===== src/rtl/pipeline_ctrl_pkg.sv =====
// Shared definitions for the MIPS pipeline hazard/sequencing controller:
// FSM state encoding, the NOP word loaded by flushes, and default limits.
package pipeline_ctrl_pkg;

  typedef enum logic [1:0] {
    RUN      = 2'd0,
    MEM_WAIT = 2'd1,
    HALT     = 2'd2
  } ctrl_state_e;

  // sll $0,$0,0 -- the all-zero word the flushed pipeline registers hold
  localparam logic [31:0] NOP_INSTR = 32'h0000_0000;

  localparam int MEM_WAIT_MAX_DEFAULT = 15;
  localparam int WAIT_CNT_W           = 8;

endpackage


===== src/rtl/hazard_sat_counter.sv =====
// Saturating up-counter with synchronous active-high reset and increment enable.
module hazard_sat_counter #(
  parameter int CNT_W = 32
) (
  input  logic             CLOCK,
  input  logic             RESET,
  input  logic             inc,
  output logic [CNT_W-1:0] count
);

  // NOTE: sequential state is written with non-blocking assignments so every
  // register samples pre-edge values, independent of process ordering.
  always_ff @(posedge CLOCK) begin
    if (RESET) begin
      count <= '0;
    end else if (inc && (count != '1)) begin
      count <= count + CNT_W'(1);
    end
  end

endmodule


===== src/rtl/pipeline_hazard_ctrl.sv =====
// Hazard and sequencing controller for the 5-stage MIPS pipeline: branch
// redirect, load-use stall, data-memory wait freeze with timeout, perf counters.
module pipeline_hazard_ctrl
  import pipeline_ctrl_pkg::*;
#(
  parameter int MEM_WAIT_MAX = MEM_WAIT_MAX_DEFAULT,
  parameter int CNT_W        = 32
) (
  input  logic             CLOCK,
  input  logic             RESET,
  input  logic             Beq_MEM,
  input  logic             Bne_MEM,
  input  logic             ZeroFlag_MEM,
  input  logic [31:0]      PC_MEM,
  input  logic             MemRead_EX,
  input  logic [4:0]       WriteBackRegAddr_EX,
  input  logic [4:0]       Rs_ID,
  input  logic [4:0]       Rt_ID,
  input  logic             MemReq,
  input  logic             MemReady,
  output logic             PCWriteEN,
  output logic             IFIDWriteEN,
  output logic             EXMEMWriteEN,
  output logic             IFIDFlush,
  output logic             IDEXFlush,
  output logic             EXMEMFlush,
  output logic             MEMWBBubble,
  output logic             PCSrcSEL,
  output logic [31:0]      PCBranch,
  output logic [CNT_W-1:0] StallCount,
  output logic [CNT_W-1:0] FlushCount,
  output logic             MemTimeout
);

  ctrl_state_e             state_q, state_d;
  logic [WAIT_CNT_W-1:0]   wait_cnt_q, wait_cnt_d;
  logic                    timeout_q;
  logic                    taken, load_use;
  logic                    freeze, decode;

  assign taken    = (Beq_MEM & ZeroFlag_MEM) | (Bne_MEM & ~ZeroFlag_MEM);
  assign load_use = MemRead_EX && (WriteBackRegAddr_EX != 5'd0) &&
                    ((WriteBackRegAddr_EX == Rs_ID) || (WriteBackRegAddr_EX == Rt_ID));
  assign PCBranch = PC_MEM;

  // NOTE: every variable driven here gets a default first, so no path leaves
  // it unassigned and no latch is inferred.
  always_comb begin
    state_d    = state_q;
    wait_cnt_d = wait_cnt_q;
    freeze     = 1'b0;
    decode     = 1'b0;
    case (state_q)
      RUN: begin
        if (MemReq && !MemReady) begin
          freeze     = 1'b1;
          state_d    = MEM_WAIT;
          wait_cnt_d = WAIT_CNT_W'(1);
        end else begin
          decode = 1'b1;
        end
      end
      MEM_WAIT: begin
        // Completion releases the freeze in the same cycle; a branch held in
        // the frozen EX/MEM register is resolved right here.
        if (MemReady) begin
          decode     = 1'b1;
          state_d    = RUN;
          wait_cnt_d = '0;
        end else begin
          freeze     = 1'b1;
          wait_cnt_d = wait_cnt_q + WAIT_CNT_W'(1);
          if (wait_cnt_q == WAIT_CNT_W'(MEM_WAIT_MAX)) begin
            state_d = HALT;
          end
        end
      end
      HALT: begin
        freeze = 1'b1;
      end
      default: begin
        state_d = RUN;
      end
    endcase
  end

  always_comb begin
    PCWriteEN    = 1'b1;
    IFIDWriteEN  = 1'b1;
    EXMEMWriteEN = 1'b1;
    IFIDFlush    = 1'b0;
    IDEXFlush    = 1'b0;
    EXMEMFlush   = 1'b0;
    MEMWBBubble  = 1'b0;
    PCSrcSEL     = 1'b0;
    if (freeze) begin
      PCWriteEN    = 1'b0;
      IFIDWriteEN  = 1'b0;
      EXMEMWriteEN = 1'b0;
      MEMWBBubble  = 1'b1;
    end else if (decode && taken) begin
      PCSrcSEL   = 1'b1;
      IFIDFlush  = 1'b1;
      IDEXFlush  = 1'b1;
      EXMEMFlush = 1'b1;
    end else if (decode && load_use) begin
      PCWriteEN   = 1'b0;
      IFIDWriteEN = 1'b0;
      IDEXFlush   = 1'b1;
    end
    // Reset drains the whole pipeline with NOPs regardless of state.
    if (RESET) begin
      PCWriteEN    = 1'b0;
      IFIDWriteEN  = 1'b0;
      EXMEMWriteEN = 1'b0;
      IFIDFlush    = 1'b1;
      IDEXFlush    = 1'b1;
      EXMEMFlush   = 1'b1;
      MEMWBBubble  = 1'b1;
      PCSrcSEL     = 1'b0;
    end
  end

  always_ff @(posedge CLOCK) begin
    if (RESET) begin
      state_q    <= RUN;
      wait_cnt_q <= '0;
      timeout_q  <= 1'b0;
    end else begin
      state_q    <= state_d;
      wait_cnt_q <= wait_cnt_d;
      timeout_q  <= timeout_q | (state_d == HALT);
    end
  end

  assign MemTimeout = timeout_q;

  hazard_sat_counter #(.CNT_W(CNT_W)) u_stall_cnt (
    .CLOCK (CLOCK),
    .RESET (RESET),
    .inc   (!PCWriteEN),
    .count (StallCount)
  );

  hazard_sat_counter #(.CNT_W(CNT_W)) u_flush_cnt (
    .CLOCK (CLOCK),
    .RESET (RESET),
    .inc   (PCSrcSEL),
    .count (FlushCount)
  );

endmodule


===== config.mk =====
export PLATFORM = ihp-sg13g2
export DESIGN_NAME = pipeline_hazard_ctrl
export DESIGN_NICKNAME = d
export VERILOG_FILES = /design/src/rtl/pipeline_ctrl_pkg.sv /design/src/rtl/hazard_sat_counter.sv /design/src/rtl/pipeline_hazard_ctrl.sv
export SDC_FILE = /design/constraint.sdc
export NUM_CORES = 1
export LEC_CHECK = 0
export BUFFER_PORTS_ARGS = -buffer_cell sg13g2_buf_2
export CAP_MARGIN = 20
export CORE_UTILIZATION = 50
export CTS_CLUSTER_DIAMETER = 200
export DETAILED_ROUTE_END_ITERATION = 10
export PLACE_DENSITY = 0.86
export SETUP_SLACK_MARGIN = 0.4
export SKIP_CTS_REPAIR_TIMING = 1
export SYNTH_ARGS = -nofsm -noshare
export SYNTH_HDL_FRONTEND = slang
export SYNTH_SLANG_ARGS = --single-unit

===== constraint.sdc =====
create_clock -name CLOCK -period 1.8 [get_ports CLOCK]
set_input_delay 0.18 -clock CLOCK [delete_from_list [all_inputs] [get_ports CLOCK]]
set_output_delay 0.18 -clock CLOCK [all_outputs]
set_load 0.02 [all_outputs]

Word-level counts from Yosys, hierarchy flattened
Cells that the tools add are included.
{"block": "totals", "register_bits": 75, "in_bits": 55, "out_inout_bits": 105, "elab_cells": 65}
{"block": "op_classes", "n_addsub": 3, "n_eq_ne": 9, "mux": 29, "n_bitwise": 5, "reduce_logical": 14}
{"cell": "$add A32 B1 Y32 const B", "n": 2}
{"cell": "$ne A32 B32 Y1 const B", "n": 2}
{"cell": "$mux W1", "n": 20}
{"cell": "$mux W8", "n": 2}
{"cell": "$pmux W8 S2", "n": 1}
{"cell": "$eq A5 B5 Y1", "n": 2}
{"cell": "$add A8 B1 Y8 const B", "n": 1}
{"cell": "$eq A8 B4 Y1 const B", "n": 1}
{"cell": "$logic_and A1 B1 Y1", "n": 7}
{"cell": "$mux W2", "n": 3}
{"cell": "$pmux W2 S3", "n": 1}
{"cell": "$reduce_bool A5 Y1", "n": 1}
{"cell": "$eq A2 B2 Y1 const B", "n": 2}
{"cell": "$pmux W1 S3", "n": 1}
{"cell": "$and A1 B1 Y1", "n": 2}
{"cell": "$eq A2 B1 Y1 const B", "n": 1}
{"cell": "$logic_not A1 Y1", "n": 2}
{"cell": "$logic_not A2 Y1", "n": 1}
{"cell": "$ne A2 B2 Y1 const B", "n": 1}
{"cell": "$or A1 B1 Y1", "n": 2}
{"cell": "$pmux W1 S2", "n": 1}
{"cell": "$reduce_and A2 Y1", "n": 1}
{"cell": "$reduce_bool A2 Y1", "n": 1}
{"cell": "$logic_or A1 B1 Y1", "n": 1}
{"cell": "$not A1 Y1", "n": 1}

Logic depth before layout (Yosys ltp)
Gate-level depths: netlist of the first run.
{"block": "logic_depth", "depth_word": 11, "ltp_mapped": 9}

By module
Synthesis of the first run repeated with hierarchy kept, for this count alone.
{"block": "unflattened", "hier_cells": 506, "hier_area_um2": 7925.2}
{"module": "hazard_sat_counter", "instances": 2, "cells_each": 193, "area_each_um2": 3169.8, "seq_area_each_um2": 1567.6}
{"module": "pipeline_hazard_ctrl", "instances": 1, "cells_each": 120, "area_each_um2": 1585.7, "seq_area_each_um2": 538.9}

Least setup slack after synthesis of the first run
No wires, ideal clock.
{"block": "synth_timing", "path_kind": "register to register", "start": "register u_stall_cnt.count[1]", "end": "register u_stall_cnt.count[29]", "arrival_time_ns": 1.394, "required_time_ns": 1.678, "slack_ns": 0.285, "stages_incl_launch_ff": 9, "path_buffers": 2, "synth_period_minus_slack_ns": 1.515, "cell_sequence": "dfrbpq_1 > nand4_1 > or4_1 > buf_8 > or2_1 > buf_4 > nor4_2 > and3_1 > mux2_1"}
{"block": "synth_between", "elab_chain_len": 2, "elab_cells_between_ends": 3}
{"element": "start, declared", "line_no": "hazard_sat_counter.sv:8", "rtl": "output logic [CNT_W-1:0] count"}
{"element": "start signal, assigned", "line_no": "hazard_sat_counter.sv:17", "rtl": "count <= count + CNT_W'(1);"}
{"element": "branches (longest 2 deep; another with $add A32 B1 Y32)"}
Parallel ways; which one is timed is not known.
A chain may end at the register's enable or synchronous reset.

Worst setup path in the final report of the first run
{"block": "layout_timing", "start": "register state_q[0]", "end": "output port PCWriteEN"}
{"block": "layout_between", "elab_chain_len": 7, "elab_cells_between_ends": 11}
{"element": "start, declared", "line_no": "pipeline_hazard_ctrl.sv:35", "rtl": "ctrl_state_e state_q, state_d;"}
{"element": "start signal, assigned", "line_no": "pipeline_hazard_ctrl.sv:130", "rtl": "state_q <= state_d;"}
{"element": "$eq A2 B1 Y1 or $logic_not A2 Y1 (tied branches)", "line_no": "pipeline_hazard_ctrl.sv:53", "rtl": "case (state_q)"}
{"element": "$pmux W1 S2", "line_no": "pipeline_hazard_ctrl.sv:53"}
{"element": "$logic_and A1 B1 Y1", "line_no": "pipeline_hazard_ctrl.sv:106", "rtl": "end else if (decode && load_use) begin"}
{"element": "$mux W1", "line_no": "pipeline_hazard_ctrl.sv:106"}
{"element": "$mux W1", "line_no": "pipeline_hazard_ctrl.sv:101", "rtl": "end else if (decode && taken) begin"}
{"element": "$mux W1 (*)", "line_no": "pipeline_hazard_ctrl.sv:96", "rtl": "if (freeze) begin"}
{"element": "$mux W1 (*)", "line_no": "pipeline_hazard_ctrl.sv:112", "rtl": "if (RESET) begin"}
{"element": "end, declared", "line_no": "pipeline_hazard_ctrl.sv:21", "rtl": "output logic PCWriteEN,"}
Mark *: on every way between the ends. The rest lies on a longest branch, timed or not.

==> results by group, run 1 <==
Run status
  – Status: finished, violations left
  – Violated checks: max-fanout violations

Layout
  – Final nets: 817
  – Share of layout cells above drive strength 1: 27.5%
  – Final non-filler cell total: about 780
  – Ant diodes: 0
  – Fill cells: 744
  – Util after Layout: a little under 70%
  – Syn-to-layout area delta: 33.2%

Power
  – Pwr Density: roughly 340 mW/mm²
  – Total power: about 0.0037 W
  – Sequential share of power: 60.8%
  – Internal power: between 0.003 and 0.004 W
  – Comb pwr share: ~6.6%
  – Worst VDD drop: 3.13 mV
  – Sw Share: between 10% and 20%
  – Lkg Pwr: 381 nW
  – Clock power share: 32.6%
  – P_sw: 0.000620 W

Worst setup path
  – Worst Path Arrival: between 1 and 1.5 ns
  – Reg2reg end: u_stall_cnt.count[11]
  – Reg2Reg Depth: 8
  – Worst R2R Start: u_stall_cnt.count[0]
  – Buffers & Inverters on Critical Path: 5
  – Critical path's slowest cell: a221oi_1
  – Endpoint class of the critical path: output port
  – Critical path startpoint category: flop
  – Reg2Reg Setup Slack: 0.26 ns
  – Most frequent cell on the critical path: buf_8
  – Worst-path fanout max: 5
  – Slowest Stage Delay on Critical Path: 0.19 ns
  – Cell family with most CP delay: buffers and inverters
  – Critical path, cell by cell: or2_1 -> a221oi_1 -> nand3_1 -> o21ai_1 -> buf_2 -> buf_8 -> buf_16 -> inv_8 -> buf_8
  – Setup CP Type: reg2out
  – Critical Path RT: ~1.6 ns

CTS
  – Total CTS buffers: 17
  – TritonCTS clock tree: done
  – H-tree levels: 4
  – Sink Count: 75
  – Clk pin slew, worst setup/hold paths: 0.04 ns
  – Clk buf depth: 2
  – Clock Latency Late Sink: between 0.3 and 0.4 ns
  – Clk root buf: buf_4

STA
  – RSZ-0062 raised after global routing: yes
  – Worst hold margin: 0.0315 ns
  – Slew of the pin with the lowest slew margin: 0.355 ns
  – Final worst path period share: 90.1%
  – Clk_skew: 0.00782 ns
  – Slew Limit Fails: 0
  – Fin worst setup slack: ~0.18 ns
  – Fmax: 617 MHz
  – Period minus WS final: around 1.6 ns
  – Final hold violations: 0
  – Slew headroom: about 86%
  – Final setup viols: 0
  – Max-fanout violation count: 1

Floorplan
  – Core box area: 0.0159 mm²
  – IO Pins: 160
  – Die Width: 163 µm
  – Num rows: 33
  – Tap cells: 0
  – Die height: ~160 µm
  – Die area: 0.0265 mm²
  – Initial core utilization: 51.4%

Placed design
  – Port Buffer Count: 95
  – Dpl cells: around 670
  – Post-DP HPWL: 12.1 mm
  – Pre-CTS setup slack: around 0.18 ns
  – Gpl congestion: between 0.5 and 0.6

Synthesis
  – Leading area contributor after synthesis: dfrbpq_1
  – Post-synthesis area per instance: about 15 µm²
  – Synth cell types: 32
  – Syn Std Cell Area: 0.00816 mm²
  – Most common cell in the synthesized netlist: dfrbpq_1
  – Sequential element share of the synthesized area: 45.0%
  – Area contributors post-synth: dfrbpq_1, nor2_1, xor2_1, nand3_1, buf_1
  – Top cell type's share of synthesized area: a little under half
  – Number of synthesis warnings: 1
  – #FFs+latches synth: 75
  – Most instantiated cells after synthesis: dfrbpq_1, nor2_1, nand3_1
  – Post-synth top flop: dfrbpq_1
  – Cells after Synth: 528

Worst hold path
  – Worst min-delay path class: in2reg
  – Worst Hold End: u_stall_cnt.count[7]
  – WHS Path Cells: 2
  – Worst Hold Launch: RESET

Flow run
  – Number of max-cap violations: 0

Routing
  – Metal2 wire length: roughly 10 mm
  – Metal4 WL: 1.16 mm
  – WL Metal3: around 6.8 mm
  – DR iter-0 viols: 350
  – DR WL/cell: ~24 µm
  – Drt pass-1 iters: 4
  – Remaining DRCs: 0
  – Vias/cell: between 5 and 6
  – Number of vias after detailed routing: 4,464
  – Total length of routed wires: 18.4 mm
  – Antenna-violating nets left: 0

Global route
  – First-pass GRT wire length: 24.8 mm
  – Vias in the first global route: 3,912
  – Largest net degree at the start of global routing: 17
  – Antenna violations before repair: 0
  – Overall Global Routing Usage: 8.03%
  – Total gr overflow: 0
routing by layer:
| metal | global-route usage [%] | share of wire [%] |
|---|---|---|
| Metal5 | 0 | 0.060 |
| Metal3 | 11.4 | 37 |
| Metal2 | 21.8 | 57 |
| Metal4 | 0.0694 | 6.3 |
how the worst max path moves through the flow:
stage,to,cells after the start,slack (ns),start
final,PCWriteEN,9,0.18,state_q[0]
after global routing,PCWriteEN,9,0.04,state_q[0]
after CTS,IFIDWriteEN,9,-0.18,state_q[0]
after detailed placement,u_flush_cnt.count[30],8,0.18,u_flush_cnt.count[9]
after global placement,u_flush_cnt.count[30],8,0.22,u_flush_cnt.count[9]
after floorplan,u_stall_cnt.count[29],7,0.36,u_stall_cnt.count[11]
area by class of cell:
| cell class | count | area (µm²) | area share [%] |
|---|---|---|---|
| Clock buffer | 27 | 464 | 4.27 |
| Timing Repair Buffer | 204 | 1980 | 18.2 |
| Inverter | 36 | 209 | 1.92 |
| Tie cell | 75 | 544 | 5.01 |
| Clock inverter | 5 | 27.2 | 0.250 |
| Sequential cell | 75 | 3700 | 34.1 |
| Multi-Input combinational cell | 353 | 3940 | 36.3 |
through the flow:
| stage | TNS [ns] | instance area [µm²] |
|---|---|---|
| 6_report | 0 | 10900 |
| 5_1_grt | 0 | 10900 |
| 4_1_cts | -0.353 | 9780 |
| 3_5_place_dp | 0 | 9290 |
| 3_3_place_gp | 0 | 9290 |
| 2_1_floorplan | 0 | 8720 |
sequential cells by signal, summed over array words and instances (netlist names):
name               flops
u_flush_cnt.count     32
state_q                2
wait_cnt_q             8
u_stall_cnt.count     32
MemTimeout             1
power groups by stage:
stage / sequential (W) / combinational, W / clock [W]
after floorplan: 0.00231 / 0.000151 / 0
after global placement: 0.00230 / 0.000165 / 0
after detailed placement: 0.00230 / 0.000170 / 0
after CTS: 0.00228 / 0.000171 / 0.00124
after global routing: 0.00228 / 0.000266 / 0.00132
final: 0.00228 / 0.000246 / 0.00122
cells by family after synthesis:
family                    after synthesis  synth area share, %
AOI/OAI and AO/OA                      55                 7.34
xor gates and xnor gates               46                 8.18
buffers and inverters                  99                 9.54
DFF                                    75                 45.0
muxes                                  11                 2.45
other                                   1               0.0889
and+or+nand+nor                       241                 27.4
cell usage in the layout (no fill, tap or decap), types with 17 or more instances in the layout:
master	netlist	layout
buf_2	8	112
buf_1	46	82
tiehi	1	75
dfrbpq_1	75	59
nor2_1	65	59
nand3_1	47	47
inv_1	36	40
xor2_1	30	30
buf_8	5	29
a21oi_1	26	22
a21o_1	21	21
nand4_1	20	20
nand2_1	20	17
Note: power is estimated with default switching activity, not from simulation.
==> run 2, diff against run 1 <==
--- a/config.mk
+++ b/config.mk
@@ -7,6 +7,7 @@
 export LEC_CHECK = 0
 export BUFFER_PORTS_ARGS = -buffer_cell sg13g2_buf_2
 export CAP_MARGIN = 20
+export CORE_MARGIN = 17
 export CORE_UTILIZATION = 50
 export CTS_CLUSTER_DIAMETER = 200
 export DETAILED_ROUTE_END_ITERATION = 10
==> run 2 against run 1 <==
  * Register-to-register slack got worse by 0.05 ns
  * Cell count increased by 0.39%
  * Utilization increased by 0.39 points
  * Via count increased by 3.9%
  * Critical path depth unchanged
  * Hold slack improved by 0.11 ns
  * The run still ends with max-fanout violations unresolved
  * Power decreased by 0.29%
  * Sequential share of layout area decreased by 0.13 points
  * Cell area increased by 0.57%
  * Sequential power about the same
  * Non-clock buffer count increased by 3
==> results by group, run 2 (synthesis gave the netlist of run 1 again) <==
Floorplan
  – Die area: 0.0262 mm²
  – Initial core utilization: 51.4%
  – Core box area: 0.0159 mm²
  – Die Width: 162 µm
  – Die height: around 160 µm
  – Num rows: 33
  – IO Pins: 160
  – Tap cells: 0

Worst setup path
  – Endpoint class of the critical path: output port
  – Worst Path Arrival: 1.44 ns
  – Reg2reg end: u_stall_cnt.count[19]
  – Reg2Reg Depth: 8
  – Reg2Reg Setup Slack: between 0.2 and 0.25 ns
  – Setup CP Type: reg2out
  – Critical Path RT: about 1.6 ns
  – Worst-path fanout max: 6
  – Worst R2R Start: u_stall_cnt.count[3]
  – Critical path startpoint category: flop

Routing
  – Total length of routed wires: 18.8 mm
  – Vias/cell: ~6.0
  – Number of vias after detailed routing: 4,637
  – Remaining DRCs: 0
  – Drt pass-1 iters: 5
  – DR iter-0 viols: approximately 360
  – DR WL/cell: 24.1 µm
  – Antenna-violating nets left: 0

CTS
  – Sink Count: 75
  – Clock Latency Late Sink: 0.33 ns
  – Total CTS buffers: 17
  – TritonCTS clock tree: done
  – H-tree levels: 4
  – Clk root buf: buf_4
  – Clk pin slew, worst setup/hold paths: approximately 0.030 ns
  – Clk buf depth: 2

STA
  – Final worst path period share: 89.9%
  – Final setup viols: 0
  – Period minus WS final: 1.62 ns
  – RSZ-0062 raised after global routing: yes
  – Max-fanout violation count: 1
  – Slew headroom: 86.2%
  – Slew Limit Fails: 0
  – Setup TNS: 0 ns
  – Clk_skew: approximately 0.0067 ns
  – Worst hold margin: 0.143 ns
  – Slew of the pin with the lowest slew margin: roughly 0.35 ns
  – Fmax: a little over 600 MHz
  – Final hold violations: 0

Layout
  – Share of layout cells above drive strength 1: 26.5%
  – Ant diodes: 0
  – Util after Layout: 68.9%
  – Commonest non-fill, non-tap cells in the layout: buf_2, buf_1, tiehi
  – Syn-to-layout area delta: 33.9%
  – Final non-filler cell total: 778
  – Final nets: 820
  – Top flop regs: u_flush_cnt.count: 32 flops, u_stall_cnt.count: 32 flops, wait_cnt_q: 8 flops
  – Most common cell after layout, fill and taps aside: buf_2

Worst hold path
  – WHS Path Cells: 4
  – Worst Hold End: state_q[0]
  – Worst min-delay path class: in2reg
  – Worst Hold Launch: MemReady

Power
  – Total power: roughly 0.0037 W
  – Pwr Density: 342 mW/mm²
  – Lkg Pwr: 382 nW
  – Worst VDD drop: 4.52 mV

Global route
  – Overall Global Routing Usage: 8.28%
  – Largest net degree at the start of global routing: 17
  – Antenna violations before repair: 0
  – First-pass GRT wire length: between 20 and 30 mm
  – Total gr overflow: 0
  – Vias in the first global route: 4,010

Run status
  – Violated checks: max-fanout violations
  – Status: finished, violations left

Placed design
  – Dpl cells: 669
  – Port Buffer Count: between 90 and 100
  – Gpl congestion: 0.535
  – Post-DP HPWL: 12.6 mm

Flow run
  – Number of max-cap violations: 0
run 2: changes by cell type in the layout (fill, tap and decap cells not counted), moves of 4 or more:
cell / before / now
buf_1: 82 / 88
buf_2: 112 / 103
buf_8: 29 / 34
dfrbpq_1: 59 / 55
dfrbpq_2: 16 / 20
run 2: critical path, stage by stage, from the launching register on:
cell      delay, ns
dfrbpq_2       0.18
or2_1          0.13
a221oi_1       0.19
nand3_1        0.11
o21ai_1        0.11
buf_2          0.13
buf_8          0.10
buf_16         0.07
inv_8          0.02
buf_8          0.07
run 2: metal layers:
layer,vias up,global-route usage [%],routed length (µm)
Metal3,260,11.5,6920
Metal1,2241,-,-
Metal4,6,0.123,1570
Metal2,2130,22.9,10200
Metal5,-,0,36
run 2: how the worst max path moves through the flow:
stage	start	end	slack, ns
floorplan	u_stall_cnt.count[11]	u_stall_cnt.count[29]	0.36
global placement	MemReq	u_stall_cnt.count[6]	0.22
detailed placement	state_q[0]	u_stall_cnt.count[9]	0.12
CTS	state_q[0]	PCWriteEN	-0.20
global route	state_q[0]	IFIDWriteEN	0.02
finish	state_q[0]	PCWriteEN	0.18
run 2: report_power, final:
part / switching (W) / internal [W] / total [W]
logic: 0.000132 / 0.000113 / 0.000246
clock network: 0.000473 / 0.000740 / 0.00121
registers: 0.00000650 / 0.00227 / 0.00228
total: 0.000612 / 0.00312 / 0.00374
run 2: stage by stage:
step	cell area, µm²	setup slack (ns)
detailed placement	9260	0.122
global placement	9260	0.224
floorplan	8720	0.362
CTS	9750	-0.196
global route	10900	0.0191
finish	10900	0.182
run 2: area by class of cell:
| cell class | count | area, µm² |
|---|---|---|
| Multi-Input combinational cell | 353 | 3900 |
| Timing Repair Buffer | 207 | 2070 |
| Clock inverter | 5 | 27.2 |
| Tie cell | 75 | 544 |
| Clock buffer | 27 | 464 |
| Fill cell | 728 | 4940 |
| Sequential cell | 75 | 3710 |
| Inverter | 36 | 209 |
==> run 3, diff against run 2 <==
--- a/config.mk
+++ b/config.mk
@@ -7,6 +7,7 @@
 export LEC_CHECK = 0
 export BUFFER_PORTS_ARGS = -buffer_cell sg13g2_buf_2
 export CAP_MARGIN = 20
+export CORE_ASPECT_RATIO = 1.4
 export CORE_MARGIN = 17
 export CORE_UTILIZATION = 50
 export CTS_CLUSTER_DIAMETER = 200
==> constraint.sdc (replaced) <==
create_clock -name CLOCK -period 1.8 [get_ports CLOCK]
set_input_delay 0.36 -clock CLOCK [delete_from_list [all_inputs] [get_ports CLOCK]]
set_output_delay 0.36 -clock CLOCK [all_outputs]
set_load 0.02 [all_outputs]
==> run 3 against run 2 <==
  * The flow still finishes with violations (max-fanout violations)
  * Count of clock-buffer cells in the layout stayed put
  * Hold slack better by 0.18 ns
  * Setup slack lost 0.11 ns
  * First-iteration DRC count fell by 10%
  * Power is 22% higher
  * Largest cell class unchanged
==> results by group, run 3 (synthesis gave the netlist of run 1 again) <==
Run status
  – Status: finished, violations left
  – Violated checks: max-fanout violations

Worst setup path
  – Crit path depth: 10
  – Cell family with most CP delay: buffers and inverters
  – Reg2Reg Setup Slack: 0.18 ns
  – Reg2reg end: u_flush_cnt.count[25]
  – Worst-path fanout max: 6
  – Endpoint class of the critical path: output port
  – Critical path's slowest cell: dfrbpq_2
  – Buffers & Inverters on Critical Path: 6
  – Reg2Reg Depth: 12
  – Setup CP Type: reg2out
  – Worst Path Arrival: between 1 and 1.5 ns
  – Slowest Stage Delay on Critical Path: ~0.20 ns
  – Critical Path RT: 1.44 ns
  – Critical path startpoint category: flop
  – Worst R2R Start: state_q[0]
  – Critical path, cell by cell: or2_1 -> buf_1 -> buf_1 -> a21o_1 -> a21oi_2 -> o21ai_1 -> buf_2 -> buf_8 -> inv_8 -> buf_8

Routing
  – Metal2 wire length: 10.7 mm
  – Remaining DRCs: 0
  – DR WL/cell: 23.7 µm
  – Total length of routed wires: between 15 and 20 mm
  – Metal4 WL: around 910 µm
  – WL Metal3: around 6.6 mm
  – DR iter-0 viols: 319
  – Number of vias after detailed routing: 4,386
  – Vias/cell: 5.71
  – Drt pass-1 iters: 5
  – Antenna-violating nets left: 0
  – Top Metal Used: Metal5

Layout
  – Top flop regs: u_flush_cnt.count: 32 flops, u_stall_cnt.count: 32 flops, wait_cnt_q: 8 flops
  – Commonest non-fill, non-tap cells in the layout: buf_2, tiehi, buf_1
  – Most common cell after layout, fill and taps aside: buf_2
  – Final nets: 810
  – Share of layout cells above drive strength 1: approximately 28%
  – Final non-filler cell total: roughly 770
  – Ant diodes: 0
  – Util after Layout: 72.1%
  – Syn-to-layout area delta: 40.0%

Worst hold path
  – Worst Hold Launch: MemTimeout
  – WHS Path Cells: 1
  – Worst Hold End: MemTimeout
  – Worst min-delay path class: reg2reg

Floorplan
  – IO Pins: 160
  – Die Width: 142 µm
  – Die height: roughly 190 µm
  – Die area: 0.0263 mm²
  – Core box area: around 0.016 mm²
  – Initial core utilization: 51.5%
  – Num rows: 39
  – Tap cells: 0

STA
  – Period minus WS final: roughly 1.7 ns
  – Slew Limit Fails: 0
  – Clk_skew: 0.00889 ns
  – Slew headroom: 78.6%
  – Max-fanout violation count: 1
  – RSZ-0062 raised after global routing: yes
  – Final setup viols: 0
  – Slew of the pin with the lowest slew margin: 0.536 ns
  – Worst hold margin: 0.318 ns
  – Setup TNS: 0 ns
  – Fmax: 580 MHz
  – Final hold violations: 0
  – Final worst path period share: 95.8%

Global route
  – Largest net degree at the start of global routing: 17
  – First-pass GRT wire length: about 25 mm
  – Vias in the first global route: 3,999
  – Antenna violations before repair: 0
  – Total gr overflow: 0
  – Overall Global Routing Usage: 8.41%

CTS
  – Sink Count: 75
  – Clk buf depth: 2
  – Clk root buf: buf_8
  – H-tree levels: 4
  – Clock Latency Late Sink: ~0.30 ns
  – Total CTS buffers: 17
  – TritonCTS clock tree: done
  – Clk pin slew, worst setup/hold paths: 0.03 ns

Power
  – Sequential share of power: 50.1%
  – P_sw: 0.000735 W
  – Internal power: roughly 0.0038 W
  – Total power: 0.00455 W
  – Comb pwr share: 6.2%
  – Clock power share: ~44%
  – Pwr Density: 399 mW/mm²
  – Lkg Pwr: roughly 370 nW
  – Worst VDD drop: 4.53 mV
  – Sw Share: 16.1%

Flow run
  – Number of max-cap violations: 0

Placed design
  – Port Buffer Count: 95
  – Dpl cells: 671
  – Gpl congestion: between 0.5 and 0.6
  – Post-DP HPWL: 12.4 mm
[run 3: cell count changes in the layout (fill, tap and decap cells not counted), moves of 5 or more]
| cell | before | now |
|---|---|---|
| dfrbpq_2 | 20 | 11 |
| a21oi_2 | 3 | 8 |
| buf_16 | 1 | 19 |
| buf_8 | 34 | 27 |
| dfrbpq_1 | 55 | 64 |
| buf_1 | 88 | 68 |
| a21oi_1 | 23 | 18 |
[run 3: power by group through the flow]
stage / combinational (W) / sequential [W] / clock (W)
6_report: 0.000280 / 0.00228 / 0.00199
3_5_place_dp: 0.000177 / 0.00230 / 0
4_1_cts: 0.000178 / 0.00228 / 0.00201
3_3_place_gp: 0.000172 / 0.00230 / 0
2_1_floorplan: 0.000162 / 0.00231 / 0
5_1_grt: 0.000303 / 0.00228 / 0.00209
[run 3: layer usage]
| layer | up-vias | track usage, % |
|---|---|---|
| Metal1 | 2219 | - |
| Metal2 | 1984 | 23.0 |
| Metal3 | 181 | 11.4 |
| Metal4 | 2 | 0.488 |
| Metal5 | - | 0 |
[run 3: per-stage QoR]
stage          instance area (µm²)  worst slack (ns)
6_report                     11400            0.0755
4_1_cts                      10200           -0.0374
3_3_place_gp                  9330            0.0694
3_5_place_dp                  9330           0.00218
2_1_floorplan                 8790             0.271
5_1_grt                      11400           -0.0210
[run 3: cell type report]
cell class / instances / area [µm²]
Fill cell: 686 / 4430
Multi-Input combinational cell: 353 / 3940
Sequential cell: 75 / 3690
Timing Repair Buffer: 197 / 2190
Clock buffer: 27 / 822
Tie cell: 75 / 544
Inverter: 36 / 210
Clock inverter: 5 / 27.2
[run 3: worst max path at each step]
stage / from / end
2_1_floorplan: MemReq / PCWriteEN
3_3_place_gp: MemReq / u_stall_cnt.count[13]
3_5_place_dp: MemReq / u_stall_cnt.count[8]
4_1_cts: state_q[0] / IFIDWriteEN
5_1_grt: state_q[0] / IDEXFlush
6_report: state_q[0] / IFIDWriteEN
[run 3: worst register-to-register path: cells and delay by family, from the launching register on]
kind	cells	stage delay (ns)
DFF	1	0.20
buffers and inverters	6	0.59
and+or+nand+nor	4	0.44
xor gates and xnor gates	1	0.10
AOI/OAI and AO/OA	1	0.15
